## src/rtl/wb_bridge_pkg.sv

```systemverilog
`default_nettype none
// ============================================================================
// Module      : wb_bridge_pkg
// Description : Types and constants shared by the Wishbone bridge master,
//               the response FIFO and the UART coder.
// Revision    : 1.0 - initial release
// ============================================================================
package wb_bridge_pkg;

    // Response word: 2-bit tag in the top bits, 32-bit data below
    localparam int unsigned RSP_W = 34;

    typedef logic [RSP_W-1:0] rsp_word_t;

    // Response tags carried in rsp_word_t[33:32]
    localparam logic [1:0] RSP_TAG_WR_ACK  = 2'b00;
    localparam logic [1:0] RSP_TAG_RD_DATA = 2'b01;
    localparam logic [1:0] RSP_TAG_BUS_ERR = 2'b10;
    localparam logic [1:0] RSP_TAG_RESET   = 2'b11;

    // Pop sequencer states of the response FIFO
    typedef enum logic [1:0] {
        IDLE      = 2'd0,
        STB       = 2'd1,
        WAIT_BUSY = 2'd2,
        WAIT_IDLE = 2'd3
    } pop_state_t;

endpackage : wb_bridge_pkg
`default_nettype wire

```

## src/rtl/wb_rsp_fifo_mem.sv

```systemverilog
`default_nettype none
// ============================================================================
// Module      : wb_rsp_fifo_mem
// Description : 1-write / 1-read register array for the response FIFO.
//               Synchronous write, combinational read, no reset on storage.
// Revision    : 1.0 - initial release
// ============================================================================
module wb_rsp_fifo_mem #(
    parameter int unsigned DW = 34,
    parameter int unsigned AW = 4
) (
    input  logic          clk_i,
    input  logic          we_i,
    input  logic [AW-1:0] waddr_i,
    input  logic [DW-1:0] wdata_i,
    input  logic [AW-1:0] raddr_i,
    output logic [DW-1:0] rdata_o
);

    localparam int unsigned DEPTH = 1 << AW;

    logic [DW-1:0] mem_q [0:DEPTH-1];

    // Store the pushed word; contents need no reset because fill gates reads
    always_ff @(posedge clk_i) begin
        if (we_i) begin
            mem_q[waddr_i] <= wdata_i;
        end
    end

    assign rdata_o = mem_q[raddr_i];

endmodule : wb_rsp_fifo_mem
`default_nettype wire

```

## src/rtl/wb_rsp_fifo.sv

```systemverilog
`default_nettype none
// ============================================================================
// Module      : wb_rsp_fifo
// Description : Response buffer between the Wishbone master return channel
//               and the UART coder. Absorbs bursts without backpressure and
//               meters words out one strobe per coder-idle window. Dropped
//               pushes raise a sticky overflow flag.
// Revision    : 1.0 - initial release
// ============================================================================
module wb_rsp_fifo
    import wb_bridge_pkg::*;
#(
    parameter int unsigned DW      = RSP_W,
    parameter int unsigned AW      = 4,
    parameter int unsigned HOLDOFF = 2
) (
    input  logic          i_clk,
    input  logic          i_reset_n,
    input  logic          i_wr_stb,
    input  logic [DW-1:0] i_wr_word,
    output logic          o_rd_stb,
    output logic [DW-1:0] o_rd_word,
    input  logic          i_rd_busy,
    output logic          o_empty,
    output logic          o_full,
    output logic [AW:0]   o_fill,
    output logic          o_overflow,
    input  logic          i_clr_overflow
);

    localparam int unsigned DEPTH     = 1 << AW;
    localparam logic [AW:0] FILL_MAX  = (AW+1)'(DEPTH);
    // Holdoff counter runs 0..HOLDOFF-1 (HOLDOFF must be at least 1)
    localparam int unsigned HW        = (HOLDOFF > 1) ? $clog2(HOLDOFF) : 1;
    localparam logic [HW-1:0] HOLD_LAST = HW'(HOLDOFF - 1);

    logic [AW-1:0] wr_ptr_q;
    logic [AW-1:0] rd_ptr_q;
    logic [AW:0]   fill_q;
    logic [AW:0]   fill_d;
    logic          empty_q;
    logic          full_q;
    logic          overflow_q;

    pop_state_t    state_q;
    logic [HW-1:0] hold_cnt_q;
    logic          rd_stb_q;
    logic [DW-1:0] rd_word_q;

    logic [DW-1:0] mem_rdata;
    logic          pop;
    logic          push_ok;
    logic          push_drop;

    // A pop needs a stored word, so a push into an empty FIFO is never
    // read through in the same cycle.
    assign pop       = (state_q == IDLE) && !empty_q && !i_rd_busy;
    // A full FIFO still accepts a push when a pop frees a slot at the same edge
    assign push_ok   = i_wr_stb && (!full_q || pop);
    assign push_drop = i_wr_stb && !push_ok;

    wb_rsp_fifo_mem #(
        .DW (DW),
        .AW (AW)
    ) u_mem (
        .clk_i   (i_clk),
        .we_i    (push_ok),
        .waddr_i (wr_ptr_q),
        .wdata_i (i_wr_word),
        .raddr_i (rd_ptr_q),
        .rdata_o (mem_rdata)
    );

    // Next occupancy: simultaneous push and pop leave it unchanged
    always_comb begin
        fill_d = fill_q;
        case ({push_ok, pop})
            2'b10:   fill_d = fill_q + 1'b1;
            2'b01:   fill_d = fill_q - 1'b1;
            default: fill_d = fill_q;
        endcase
    end

    // Pointers, occupancy, registered flags and sticky overflow
    always_ff @(posedge i_clk or negedge i_reset_n) begin
        if (!i_reset_n) begin
            wr_ptr_q   <= '0;
            rd_ptr_q   <= '0;
            fill_q     <= '0;
            empty_q    <= 1'b1;
            full_q     <= 1'b0;
            overflow_q <= 1'b0;
        end else begin
            if (push_ok) begin
                wr_ptr_q <= wr_ptr_q + 1'b1;
            end
            if (pop) begin
                rd_ptr_q <= rd_ptr_q + 1'b1;
            end
            fill_q  <= fill_d;
            empty_q <= (fill_d == '0);
            full_q  <= (fill_d == FILL_MAX);
            // A new drop outranks a clear in the same cycle
            if (push_drop) begin
                overflow_q <= 1'b1;
            end else if (i_clr_overflow) begin
                overflow_q <= 1'b0;
            end
        end
    end

    // Pop sequencer: one strobe, then wait for the coder to go busy and idle
    always_ff @(posedge i_clk or negedge i_reset_n) begin
        if (!i_reset_n) begin
            state_q    <= IDLE;
            hold_cnt_q <= '0;
            rd_stb_q   <= 1'b0;
            rd_word_q  <= '0;
        end else begin
            case (state_q)
                IDLE: begin
                    if (pop) begin
                        state_q   <= STB;
                        rd_stb_q  <= 1'b1;
                        rd_word_q <= mem_rdata;
                    end
                end
                STB: begin
                    state_q    <= WAIT_BUSY;
                    rd_stb_q   <= 1'b0;
                    hold_cnt_q <= '0;
                end
                WAIT_BUSY: begin
                    // A coder that never raises busy is treated as done
                    // after HOLDOFF cycles
                    if (i_rd_busy) begin
                        state_q <= WAIT_IDLE;
                    end else if (hold_cnt_q == HOLD_LAST) begin
                        state_q <= IDLE;
                    end else begin
                        hold_cnt_q <= hold_cnt_q + 1'b1;
                    end
                end
                WAIT_IDLE: begin
                    if (!i_rd_busy) begin
                        state_q <= IDLE;
                    end
                end
                default: begin
                    state_q  <= IDLE;
                    rd_stb_q <= 1'b0;
                end
            endcase
        end
    end

    assign o_rd_stb   = rd_stb_q;
    assign o_rd_word  = rd_word_q;
    assign o_empty    = empty_q;
    assign o_full     = full_q;
    assign o_fill     = fill_q;
    assign o_overflow = overflow_q;

endmodule : wb_rsp_fifo
`default_nettype wire
```

## config.mk

```make
export PLATFORM = asap7
export DESIGN_NAME = wb_rsp_fifo
export DESIGN_NICKNAME = d
export VERILOG_FILES = /design/src/rtl/wb_bridge_pkg.sv /design/src/rtl/wb_rsp_fifo_mem.sv /design/src/rtl/wb_rsp_fifo.sv
export SDC_FILE = /design/constraint.sdc
export NUM_CORES = 1
export LEC_CHECK = 0
export BUFFER_PORTS_ARGS = -buffer_cell BUFx2_ASAP7_75t_R
export CORE_ASPECT_RATIO = 1.2
export CORE_MARGIN = 1
export CORE_UTILIZATION = 40
export CORNER = TC
export DETAILED_ROUTE_END_ITERATION = 16
export SLEW_MARGIN = 0
export SYNTH_ARGS = -nofsm -noshare
export SYNTH_HDL_FRONTEND = slang
export SYNTH_SLANG_ARGS = --single-unit
```

## constraint.sdc

```tcl
# times in ps, capacitances in fF
create_clock -name i_clk -period 835 [get_ports i_clk]
set_clock_uncertainty 15 [all_clocks]
set_input_delay 167 -clock i_clk [delete_from_list [all_inputs] [get_ports i_clk]]
set_output_delay 167 -clock i_clk [all_outputs]
set_load 1 [all_outputs]
```

# Word level (Yosys, flattened, before mapping)
# Memory sizes are Yosys's and may differ from the RTL's. A register that Yosys moved wholly into a read port is not among the register bits.
# Cells that the tools add are included.
[totals]
reg_bits = 20
output_inout_bits = 43
n_memories = 1
ram_bits = 544
[memory_table]
columns = ["name", "depth", "word_bits", "read_ports", "rd_clocked_by_memory_dff", "write_ports", "line_no", "text"]
rows = [
  ["u_mem.mem_q", 16, 34, 1, 1, 1, "wb_rsp_fifo_mem.sv:22", "logic [DW-1:0] mem_q [0:DEPTH-1];"],
]
[op_classes]
muxes = 15
n_reduce_logical = 19
eq_ne = 10
n_addsub = 5
[op_table]
columns = ["op", "count"]
rows = [
  ["one-hot mux 5 bit (2 select lines)", 1],
  ["adder 4 x 1 -> 4 bit, second input constant", 2],
  ["2-to-1 mux 2 bit", 4],
  ["one-hot mux 2 bit (4 select lines)", 1],
  ["2-to-1 mux 1 bit", 7],
  ["== test 2 bit, second input constant", 3],
  ["!= test 2 bit, second input constant", 3],
  ["AND reduction 2 bit", 3],
  ["nonzero test 2 bit", 3],
  ["adder 5 x 1 -> 5 bit, second input constant", 1],
  ["== test 5 bit, second input constant", 1],
  ["logical NOT 1 bit", 5],
  ["logical NOT 5 bit", 1],
  ["subtractor 5 x 1 -> 5 bit, second input constant", 1],
  ["== test 2 x 1 -> 1 bit, second input constant", 2],
  ["logical AND 1 bit", 4],
  ["one-hot mux 1 bit (2 select lines)", 2],
  ["!= test 3 bit, second input constant", 1],
  ["AND reduction 3 bit", 1],
  ["logical NOT 2 bit", 1],
  ["adder 1 bit, second input constant", 1],
  ["logical OR 1 bit", 1],
]

# Longest topological paths before layout
# Gate-level depths: netlist of run 1.
[logic_depth]
word_depth = 8
depth_mapped = 11

# Hierarchy
# From an unflattened synthesis of run 1, not the netlist that was laid out.
[unflattened]
hier_cells = 3084
area_unflattened_um2 = 403.706
[modules_own_cells]
columns = ["module", "seq_area_each_um2", "n_inst", "cells_per_inst", "area_each_um2"]
rows = [
  ["wb_rsp_fifo_mem", 158.630, 1, 2839, 367.037],
  ["wb_rsp_fifo", 20.470, 1, 245, 36.669],
]

# Least setup slack after synthesis of run 1
# No wires, ideal clock.
[synth_path]
kind = "input-to-reg"
start = "input port i_rd_busy"
end = "register full_q, in the netlist o_full"
setup_ps = 22.2
setup_slack_ps = 365.1
t_arrival_ps = 432.7
t_required_ps = 797.8
n_path_buf = 2
stages = 11
path_cell_list = "BUFx3 INVx1 AND4x1 BUFx2 FAx1 NOR3x1 OA31x2 AOI22x1 XNOR2x2 INVx1 AND4x1"
[synth_via]
elab_chain_len = 7
elab_cells_between_ends = 8
cone_classes = "eq/ne (3); mux (1); reduce/logical (4)"
[synth_lines]
columns = ["item", "line_no", "text"]
rows = [
  ["start, declared", "wb_rsp_fifo.sv:23", "input logic i_rd_busy,"],
  ["logical NOT 1 bit *", "n/a", ""],
  ["logical AND 1 bit *", "wb_rsp_fifo.sv:57", "assign pop = (state_q == IDLE) && !empty_q && !i_rd_busy;"],
  ["logical OR 1 bit", "wb_rsp_fifo.sv:59", "assign push_ok = i_wr_stb && (!full_q || pop);"],
  ["logical AND 1 bit", "wb_rsp_fifo.sv:59", ""],
  ["== test 2 x 1 -> 1 bit or == test 2 bit (tied branches)", "wb_rsp_fifo.sv:77", "case ({push_ok, pop})"],
  ["one-hot mux 5 bit (2 select lines) *", "wb_rsp_fifo.sv:77", ""],
  ["named net fill_d[4]", "wb_rsp_fifo.sv:40", "logic [AW:0] fill_d;"],
  ["== test 5 bit *", "wb_rsp_fifo.sv:102", "full_q <= (fill_d == FILL_MAX);"],
  ["end signal, assigned", "wb_rsp_fifo.sv:102", ""],
  ["end, declared", "wb_rsp_fifo.sv:42", "logic full_q;"],
]
# The timed path passes the listed nets; every way through them passes the cells marked *.
# A chain may end at the register's enable or synchronous reset.

==> metrics.csv, run 1 <==
stage,metric,value,unit
run_status,status,"complete, no violations",
clock_tree,numCtsBuffers,31,
global_route,grt_pass1_vias,22900,
clock_tree,clkTransAtPathRegs,19,ps
pwr,power,4.33,mW
setup_path,setup.worst_path.start,rd_ptr_q[0],
drt,avgViaCountPerCell,8.01,
global_route,grtUsageTotal,9.07,%
clock_tree,clockRootBuffer,BUFx8,
layout,fillCellCount,4504,
floorplanning,core_area,985,sq um
drt,drc,0,
sta,finalSetupViolations,0,
setup_path,critPathLaunchType,register,
synthesis,ys_ff_latch,598,
sta,final-hold-violation-count,0,
synthesis,synth-async-reset-ratio,9.03,%
setup_path,crit_fanout,140,
drt,totalWireLength,8740,um
clock_tree,postCtsSetupBuffers,0,
pwr,p_leak,335,nW
layout,fin_nets,2857,
layout,area.growth.synth_to_final,1.95,%
flow_run,cap_violations,0,
setup_path,cp.arrival,543,ps
sta,min_period,483,ps
synthesis,syn_inst,2887,
sta,post-route-period-util,57.9,%
clock_tree,cts_sinks,598,
setup_path,reg2reg_slack,352,ps
layout,finalNonFillerCells,3159,
place,portBuffers,81,
clock_tree,cts_tree,built,
synthesis,synth_top_flop_cell,DFFHQNx1,
pwr,peakVddDrop,3.87,mV
drt,vias,25300,
place,place_ws,302,ps
place,place.gp.congestion,0.537,
clock_tree,clkLatencyLatePin,106,ps
sta,tightest_slew,292,ps
synthesis,syn_area,398,sq um
global_route,grt_max_degree,275,
min_path,hp-start,o_rd_word[7],
sta,tns,0,ps
drt,wl_per_cell,2.77,um
setup_path,worstPathRequired,895,ps
synthesis,ys_warn_count,1,
floorplanning,die_width,30.8,um
clock_tree,cts_resized,0,
clock_tree,clockBufferDepth,3,
sta,fmax,2070,MHz
floorplanning,rows,127,
sta,rsz0062_at_grt,no,
layout,antennaDiodeCount,0,
floorplanning,ios,82,
floorplanning,initial_core_util,40.4,%
min_path,hp-class,reg2reg,
synthesis,synth_area_per_cell,0.138,sq um
layout,final_util,41.2,%
clock_tree,postCtsHoldBufs,0,
global_route,overflow,0,
pwr,powerDensity,10700,nW/um^2
synthesis,yosysSeqAreaShare,45.0,%
clock_tree,cts_max_level,1,
setup_path,critPathKind,reg2reg,
synthesis,synth_cell_types,35,
drt,firstDrtPassIters,4,
setup_path,cp-end-kind,register,
global_route,grt_first_pass_wirelength,13100,um
layout,final_layout_size_suffix_gt1_share,38.3,%
sta,setup_slack,352,ps
place,place_inst,3102,
drt,drt-initial-drc-count,519,
sta,slew_headroom,8.62,%
sta,slew_violations,0,
floorplanning,dieArea,1130,sq um
drt,antenna_left,0,
setup_path,rr_startpoint,rd_ptr_q[0],
place,dp_hpwl,4960,um
floorplanning,die_y,36.5,um
==> worst paths after layout <==
path | cells after the start | to
worst max register to register | 6 | o_rd_word[33]
worst min register to register | 1 | o_rd_word[7]
max in group asynchronous | 2 | o_empty
worst max-delay path | 6 | o_rd_word[33]
min in group asynchronous | 1 | o_rd_word[16]
worst min-delay path | 1 | o_rd_word[7]
==> flip-flops by register name, indices dropped and copies added, names as in the netlist <==
signal and count:
hold_cnt_q 1, o_empty 1, o_fill 5, o_full 1, o_overflow 1, o_rd_stb 1
o_rd_word 34, rd_ptr_q 4, state_q 2, u_mem.mem_q 544, wr_ptr_q 4
==> critical path: stages, from the launching register on <==
cell and delay [ps]:
DFFASRHQNx1 73, INVx4 56, BUFx6f 60, OA211x2 81, AO21x1 26, OA33x2 42
OAI21x1 9
==> cell usage in the layout, fill, tap and decap left out, types with 2 or more instances in the layout <==
cell type / synthesis / layout
NOR2x1: 3 / 3
OA33x2: 34 / 34
AO22x1: 43 / 43
OA211x2: 26 / 26
DFFHQNx1: 544 / 544
BUFx2: 191 / 86
AO21x1: 277 / 277
AND4x1: 3 / 3
BUFx24: 0 / 2
TIEHIx1: 1 / 54
AO221x1: 68 / 68
NAND2x1: 516 / 516
BUFx16f: 0 / 28
OAI21x1: 36 / 36
XNOR2x2: 10 / 10
BUFx4f: 8 / 6
INVx3: 0 / 5
INVx2: 2 / 2
BUFx10: 0 / 8
AND5x1: 2 / 2
BUFx6f: 25 / 10
OR4x1: 16 / 16
AO32x1: 2 / 2
AND2x2: 255 / 255
OR2x2: 31 / 31
DFFASRHQNx1: 54 / 54
INVx1: 93 / 92
OA21x2: 546 / 546
BUFx3: 28 / 28
OR3x1: 39 / 39
BUFx8: 0 / 3
OA31x2: 3 / 3
==> report_power, final <==
part | switching (mW) | leakage (nW) | internal [mW]
Combinational | 0.793 | 182 | 1.04
Clock | 0.293 | 20.3 | 0.323
Sequential | 0.293 | 133 | 1.59
Total | 1.38 | 335 | 2.95
==> per-layer routing <==
layer | routed length (um) | vias to the layer above | GRT usage, %
M1 | - | 9553 | -
M2 | 3580 | 14500 | 21.6
M3 | 4360 | 1119 | 19.4
M4 | 654 | 128 | 1.53
M5 | 147 | 0 | 1.29
M6 | 0 | 0 | 0
M7 | 0 | - | 0
==> per-stage QoR <==
step                      hold slack [ps]  instance area [sq um]
final                                41.2                    406
after global routing                 42.7                    406
after CTS                            41.6                    406
after detailed placement             42.0                    392
after global placement               41.8                    392
after floorplan                      39.7                    400
==> final cells by class <==
| cell class | count | area [sq um] | share of cell area [%] |
|---|---|---|---|
| Multi-Input combinational cell | 1917 | 187 | 46.2 |
| Sequential cell | 598 | 179 | 44.2 |
| Clock buffer | 51 | 12.9 | 3.17 |
| Timing Repair Buffer | 120 | 10.0 | 2.47 |
| Tap cell | 318 | 9.27 | 2.29 |
| Inverter | 95 | 4.23 | 1.04 |
| Tie cell | 54 | 2.36 | 0.582 |
| Clock inverter | 6 | 0.467 | 0.115 |
==> cells by family after synthesis <==
group                    synth area share, %
AO/OA/AOI/OAI                           27.4
AND/OR/NAND/NOR                         19.2
flip-flops                              45.0
buffers and inverters                   7.90
XOR/XNOR                               0.403
adder cells (fa/ha/maj)               0.0513
other                                 0.0110
==> cell usage after synthesis (2+ instances only) <==
master	n	area share (%)
OA21x2	546	14
DFFHQNx1	544	40
NAND2x1	516	11
AO21x1	277	6.1
AND2x2	255	5.6
BUFx2	191	3.5
INVx1	93	1.0
AO221x1	68	2.5
DFFASRHQNx1	54	5.1
AO22x1	43	1.4
OR3x1	39	0.86
OAI21x1	36	1.1
OA33x2	34	1.2
OR2x2	31	0.68
BUFx3	28	0.62
OA211x2	26	0.76
BUFx6f	25	0.92
BUFx12f	24	1.6
OR4x1	16	0.41
XNOR2x2	10	0.40
BUFx4f	8	0.23
AND4x1	3	0.077
NOR2x1	3	0.066
OA31x2	3	0.16
AND5x1	2	0.059
AO32x1	2	0.059
INVx2	2	0.029
Power figures use the tool's default switching activity.
==> run 2: changes to the inputs <==
Clock period 835 ps to 460 ps, I/O delays scaled along.
==> metrics.csv, run 2 (synthesis results as in run 1) <==
stage,metric,value,unit,change
run_status,status,"complete, no violations",,unchanged
global_route,grtUsageTotal,9.23,%,was 9.07%
drt,firstDrtPassIters,4,,unchanged
drt,avgViaCountPerCell,8.02,,was 8.01
clock_tree,clkLatencyLatePin,108,ps,was 106 ps
place,dp_hpwl,5290,um,was 4960 um
sta,fmax,2490,MHz,was 2070 MHz
sta,min_period,402,ps,was 483 ps
layout,largest_register,u_mem.mem_q,,unchanged
layout,final_cell_mix,"OA21x2, DFFHQNx1, NAND2x1",,unchanged
setup_path,crit_fanout,18,,was 140
drt,drc,0,,unchanged
setup_path,ff2ff_path_depth,6,,unchanged
sta,tns,0,ps,unchanged
floorplanning,core_area,985,sq um,unchanged
drt,totalWireLength,8910,um,was 8740 um
global_route,grt_first_pass_wirelength,13300,um,"was 13,100 um"
layout,final_layout_size_suffix_gt1_share,39.2,%,was 38.3%
layout,fin_nets,2903,,"was 2,857"
global_route,grt_max_degree,106,,was 275
clock_tree,cts_sinks,598,,unchanged
layout,final_common_cell,OA21x2,,unchanged
place,place.gp.congestion,0.547,,was 0.537
floorplanning,die_y,36.5,um,unchanged
sta,rsz0062_at_grt,no,,unchanged
clock_tree,clockBufferDepth,3,,unchanged
pwr,powerDensity,19200,nW/um^2,"was 10,700 nW/um^2"
sta,finalSetupViolations,0,,unchanged
pwr,p_leak,351,nW,was 335 nW
sta,tightest_slew,194,ps,was 292 ps
sta,holdWs,12.9,ps,was 41.2 ps
place,portBuffers,81,,unchanged
sta,final-hold-violation-count,0,,unchanged
setup_path,cp.arrival,474,ps,was 543 ps
clock_tree,cts_tree,built,,unchanged
setup_path,rr_startpoint,state_q[0],,was rd_ptr_q[0]
clock_tree,clockRootBuffer,BUFx8,,unchanged
clock_tree,clkTransAtPathRegs,18,ps,was 19 ps
floorplanning,dieArea,1130,sq um,unchanged
layout,area.growth.synth_to_final,3.80,%,was 1.95%
setup_path,worstPathRequired,533,ps,was 895 ps
global_route,grt_pass1_vias,23100,,was 22.9k
setup_path,critPathKind,reg2reg,,unchanged
setup_path,setup.worst_path.start,state_q[0],,was rd_ptr_q[0]
floorplanning,initial_core_util,40.4,%,unchanged
min_path,holdPathStages,3,,was 1
clock_tree,numCtsBuffers,31,,unchanged
layout,largest_reg_flops,544,,unchanged
floorplanning,ios,82,,unchanged
floorplanning,die_width,30.8,um,unchanged
drt,drt-initial-drc-count,563,,was 519
sta,slew_headroom,39.3,%,was 8.62%
setup_path,critPathLaunchType,register,,unchanged
drt,vias,25700,,was 25.3k
layout,antennaDiodeCount,0,,unchanged
clock_tree,cts_max_level,1,,unchanged
drt,wl_per_cell,2.78,um,was 2.77 um
min_path,hp-start,i_wr_stb,,was o_rd_word[7]
pwr,peakVddDrop,5.75,mV,was 3.87 mV
clock_tree,cts_resized,0,,unchanged
min_path,hp-class,in2reg,,was reg2reg
global_route,overflow,0,,unchanged
layout,final_util,41.9,%,was 41.2%
sta,slew_violations,0,,unchanged
drt,antenna_left,0,,unchanged
floorplanning,rows,127,,unchanged
flow_run,cap_violations,0,,unchanged
setup_path,cp-end-kind,register,,unchanged
sta,post-route-period-util,87.3,%,was 57.9%
==> run 2: changes by cell type in the layout (fill, tap and decap cells not counted), sizes merged <==
cell,change
BUF,+46
CKINVDC,+1
INV,-1
==> run 2: metal layers <==
layer  up-vias  global-route usage (%)  routed length (um)
M7           -                       0                   0
M4         134                    2.01                 807
M6           0                       0                   0
M5           0                    1.34                 168
M3        1292                    19.7                4410
M1        9644                       -                   -
M2       14600                    21.6                3520
==> run 2: worst paths after layout <==
kind                                        to  slack, ps
max reg2reg                u_mem.mem_q[11][17]         58
min reg2reg                      o_rd_word[11]         41
max in group asynchronous         o_rd_word[1]        297
min                                 o_overflow         13
max                        u_mem.mem_q[11][17]         58
min in group asynchronous        o_rd_word[16]         20
==> run 2: repair_timing <==
| item | in CTS | in global routing |
|---|---|---|
| hold buffers | 6 | 0 |
| setup buffers | 0 | 0 |
| hold endpoints to repair | 23 | 0 |
==> run 2: cell type report <==
cell class	instances	area, sq um
Multi-Input combinational cell	1917	187
Tie cell	54	2.36
Tap cell	318	9.27
Sequential cell	598	179
Clock buffer	51	12.8
Fill cell	4493	572
Clock inverter	6	0.860
Inverter	95	4.23
Timing Repair Buffer	166	17.1
==> run 2: critical path: stages, from the launching register on <==
cell and delay, ps:
DFFASRHQNx1 78, INVx2 26, OA31x2 48, OR4x1 111, BUFx6f 54, NAND2x1 15
OA21x2 22
==> run 2: where the power goes <==
part / internal [mW] / total [mW] / switching, mW / leakage, nW
Sequential: 2.88 / 3.39 / 0.509 / 133
Combinational: 1.94 / 3.43 / 1.49 / 198
Clock: 0.584 / 1.12 / 0.539 / 20.4
==> run 2: metrics by stage <==
step,cells,setup WS (ps),power (mW),instance area (sq um)
after global routing,3205,45.0,8.19,413
after floorplan,2940,65.1,6.45,400
final,3205,58.3,7.94,413
after detailed placement,3142,45.5,6.86,399
after global placement,3142,45.5,6.82,399
after CTS,3205,58.4,7.96,413
==> run 3: changes to the inputs <==
Settings changed: CORE_MARGIN 1 to not set.
Clock period 460 ps to 514 ps, I/O delays scaled along.
==> metrics.csv, run 3 (synthesis results as in run 1) <==
stage,metric,value,unit,change
layout,largest_register,u_mem.mem_q,,unchanged
clock_tree,cts_resized,0,,unchanged
floorplanning,die_y,36.5,um,unchanged
sta,post-route-period-util,77.6,%,was 87.3%
clock_tree,clockRootBuffer,BUFx8,,unchanged
global_route,grtUsageTotal,9.22,%,was 9.23%
clock_tree,cts_tree,built,,unchanged
layout,fin_nets,2890,,"was 2,903"
setup_path,crit_slowest_cell,OR4x1,,unchanged
layout,regArea,179,sq um,unchanged
setup_path,crit_buf_inv,2,,unchanged
sta,rsz0062_at_grt,no,,unchanged
sta,setup_slack,115,ps,was 58.3 ps
clock_tree,numCtsBuffers,30,,was 31
setup_path,cp.arrival,470,ps,was 474 ps
setup_path,path_cells,INVx2 > OA31x2 > OR4x1 > BUFx6f > NAND2x1 > OA21x2,,unchanged
sta,slew_violations,0,,unchanged
setup_path,path_delay_family,simple AND/OR/NAND/NOR gates,,unchanged
setup_path,critPathKind,reg2reg,,unchanged
floorplanning,rows,127,,unchanged
setup_path,cp-end-kind,register,,unchanged
floorplanning,initial_core_util,40.4,%,unchanged
sta,fmax,2510,MHz,was 2490 MHz
place,portBuffers,81,,unchanged
clock_tree,cts_max_level,1,,unchanged
global_route,overflow,0,,unchanged
setup_path,cp_slowest_stage_delay,109,ps,was 111 ps
run_status,status,"complete, no violations",,unchanged
floorplanning,dieArea,1130,sq um,unchanged
floorplanning,ios,82,,unchanged
setup_path,critPathLaunchType,register,,unchanged
floorplanning,core_area,985,sq um,unchanged
drt,firstDrtPassIters,4,,unchanged
drt,vias,25800,,was 25.7k
setup_path,crit_fanout,18,,unchanged
clock_tree,clkLatencyLatePin,106,ps,was 108 ps
setup_path,reg2reg_slack,115,ps,was 58 ps
place,dp_hpwl,5250,um,was 5290 um
place,place_ws,90.6,ps,was 45.5 ps
pwr,powerDensity,17300,nW/um^2,"was 19,200 nW/um^2"
clock_tree,cts_sinks,598,,unchanged
layout,area.growth.synth_to_final,3.10,%,was 3.80%
sta,tightest_slew,211,ps,was 194 ps
sta,slew_headroom,34.0,%,was 39.3%
drt,wl_per_cell,2.80,um,was 2.78 um
layout,antennaDiodeCount,0,,unchanged
floorplanning,die_width,30.8,um,unchanged
layout,final_layout_size_suffix_gt1_share,38.9,%,was 39.2%
global_route,grt_first_pass_wirelength,13300,um,about the same
layout,fillCellCount,4507,,"was 4,493"
clock_tree,clkTransAtPathRegs,19,ps,was 18 ps
layout,final_cell_mix,"OA21x2, DFFHQNx1, NAND2x1",,unchanged
layout,multi_input_area,187,sq um,unchanged
pwr,p_leak,346,nW,was 351 nW
sta,finalSetupViolations,0,,unchanged
place,place.gp.congestion,0.560,,was 0.547
layout,largest_reg_flops,544,,unchanged
drt,avgViaCountPerCell,8.10,,was 8.02
clock_tree,postCtsSetupBuffers,0,,unchanged
sta,tns,0,ps,unchanged
global_route,grt_pass1_vias,23000,,was 23.1k
flow_run,cap_violations,0,,unchanged
drt,antenna_left,0,,unchanged
global_route,grt_max_degree,150,,was 106
clock_tree,clockBufferDepth,3,,unchanged
sta,min_period,399,ps,was 402 ps
drt,totalWireLength,8930,um,was 8910 um
drt,drt-initial-drc-count,595,,was 563
layout,final_common_cell,OA21x2,,unchanged
drt,drc,0,,unchanged
sta,final-hold-violation-count,0,,unchanged
pwr,peakVddDrop,5.88,mV,was 5.75 mV
setup_path,worstPathRequired,585,ps,was 533 ps
min_path,hp-class,in2async,,was in2reg
==> run 3: cell count changes in the layout (fill, tap and decap cells not counted), sizes merged <==
cell,before,now
CKINVDC,1,0
INV,100,103
BUF,217,202
==> run 3: layer usage <==
| metal | global-route usage (%) | vias up | wire length [um] | part of all wire (%) |
|---|---|---|---|---|
| M7 | 0 | - | 0 | 0 |
| M6 | 0 | 0 | 0 | 0 |
| M5 | 1.15 | 0 | 126 | 1.4 |
| M4 | 1.99 | 122 | 731 | 8.2 |
| M3 | 19.4 | 1192 | 4420 | 50 |
| M2 | 22.1 | 14900 | 3650 | 41 |
| M1 | - | 9618 | - | - |
==> run 3: layout make-up <==
type | instances | area share [%]
Clock buffer | 48 | 3.12
Clock inverter | 8 | 0.149
Inverter | 95 | 1.03
Multi-Input combinational cell | 1917 | 45.6
Sequential cell | 598 | 43.7
Tap cell | 318 | 2.26
Tie cell | 54 | 0.576
Timing Repair Buffer | 154 | 3.55
==> run 3: worst paths after layout <==
| check | start | end | cells after the start |
|---|---|---|---|
| worst max-delay path | state_q[0] | u_mem.mem_q[10][12] | 6 |
| worst min-delay path | i_reset_n | o_rd_word[14] | 1 |
| worst max register to register | state_q[0] | u_mem.mem_q[10][12] | 6 |
| worst min register to register | o_rd_word[27] | o_rd_word[27] | 1 |
| max in group asynchronous | i_reset_n | wr_ptr_q[1] | 2 |
| min in group i_clk | i_wr_stb | o_overflow | 2 |
==> run 3: stage by stage <==
| stage | power (mW) | area (sq um) | cells | utilization [%] | hold WS, ps |
|---|---|---|---|---|---|
| after CTS | 7.10 | 410 | 3192 | 41.6 | 2.02 |
| final | 7.08 | 410 | 3192 | 41.6 | 3.66 |
| after global routing | 7.31 | 410 | 3192 | 41.6 | 0.155 |
| after global placement | 6.08 | 397 | 3135 | 40.3 | 41.6 |
| after detailed placement | 6.11 | 397 | 3135 | 40.3 | 41.9 |
| after floorplan | 5.77 | 400 | 2940 | - | 39.7 |
==> run 3: repair_timing <==
action                                  in CTS  in global routing
hold buffers                                 1                  0
endpoints found under the setup margin       0                  0
hold endpoints to repair                     1                  0
==> run 3: where the power goes <==
group | total, mW | internal [mW] | switching [mW]
sequential | 3.04 | 2.58 | 0.459
combinational | 3.04 | 1.71 | 1.32
clock | 1.01 | 0.528 | 0.483
total | 7.08 | 4.82 | 2.27
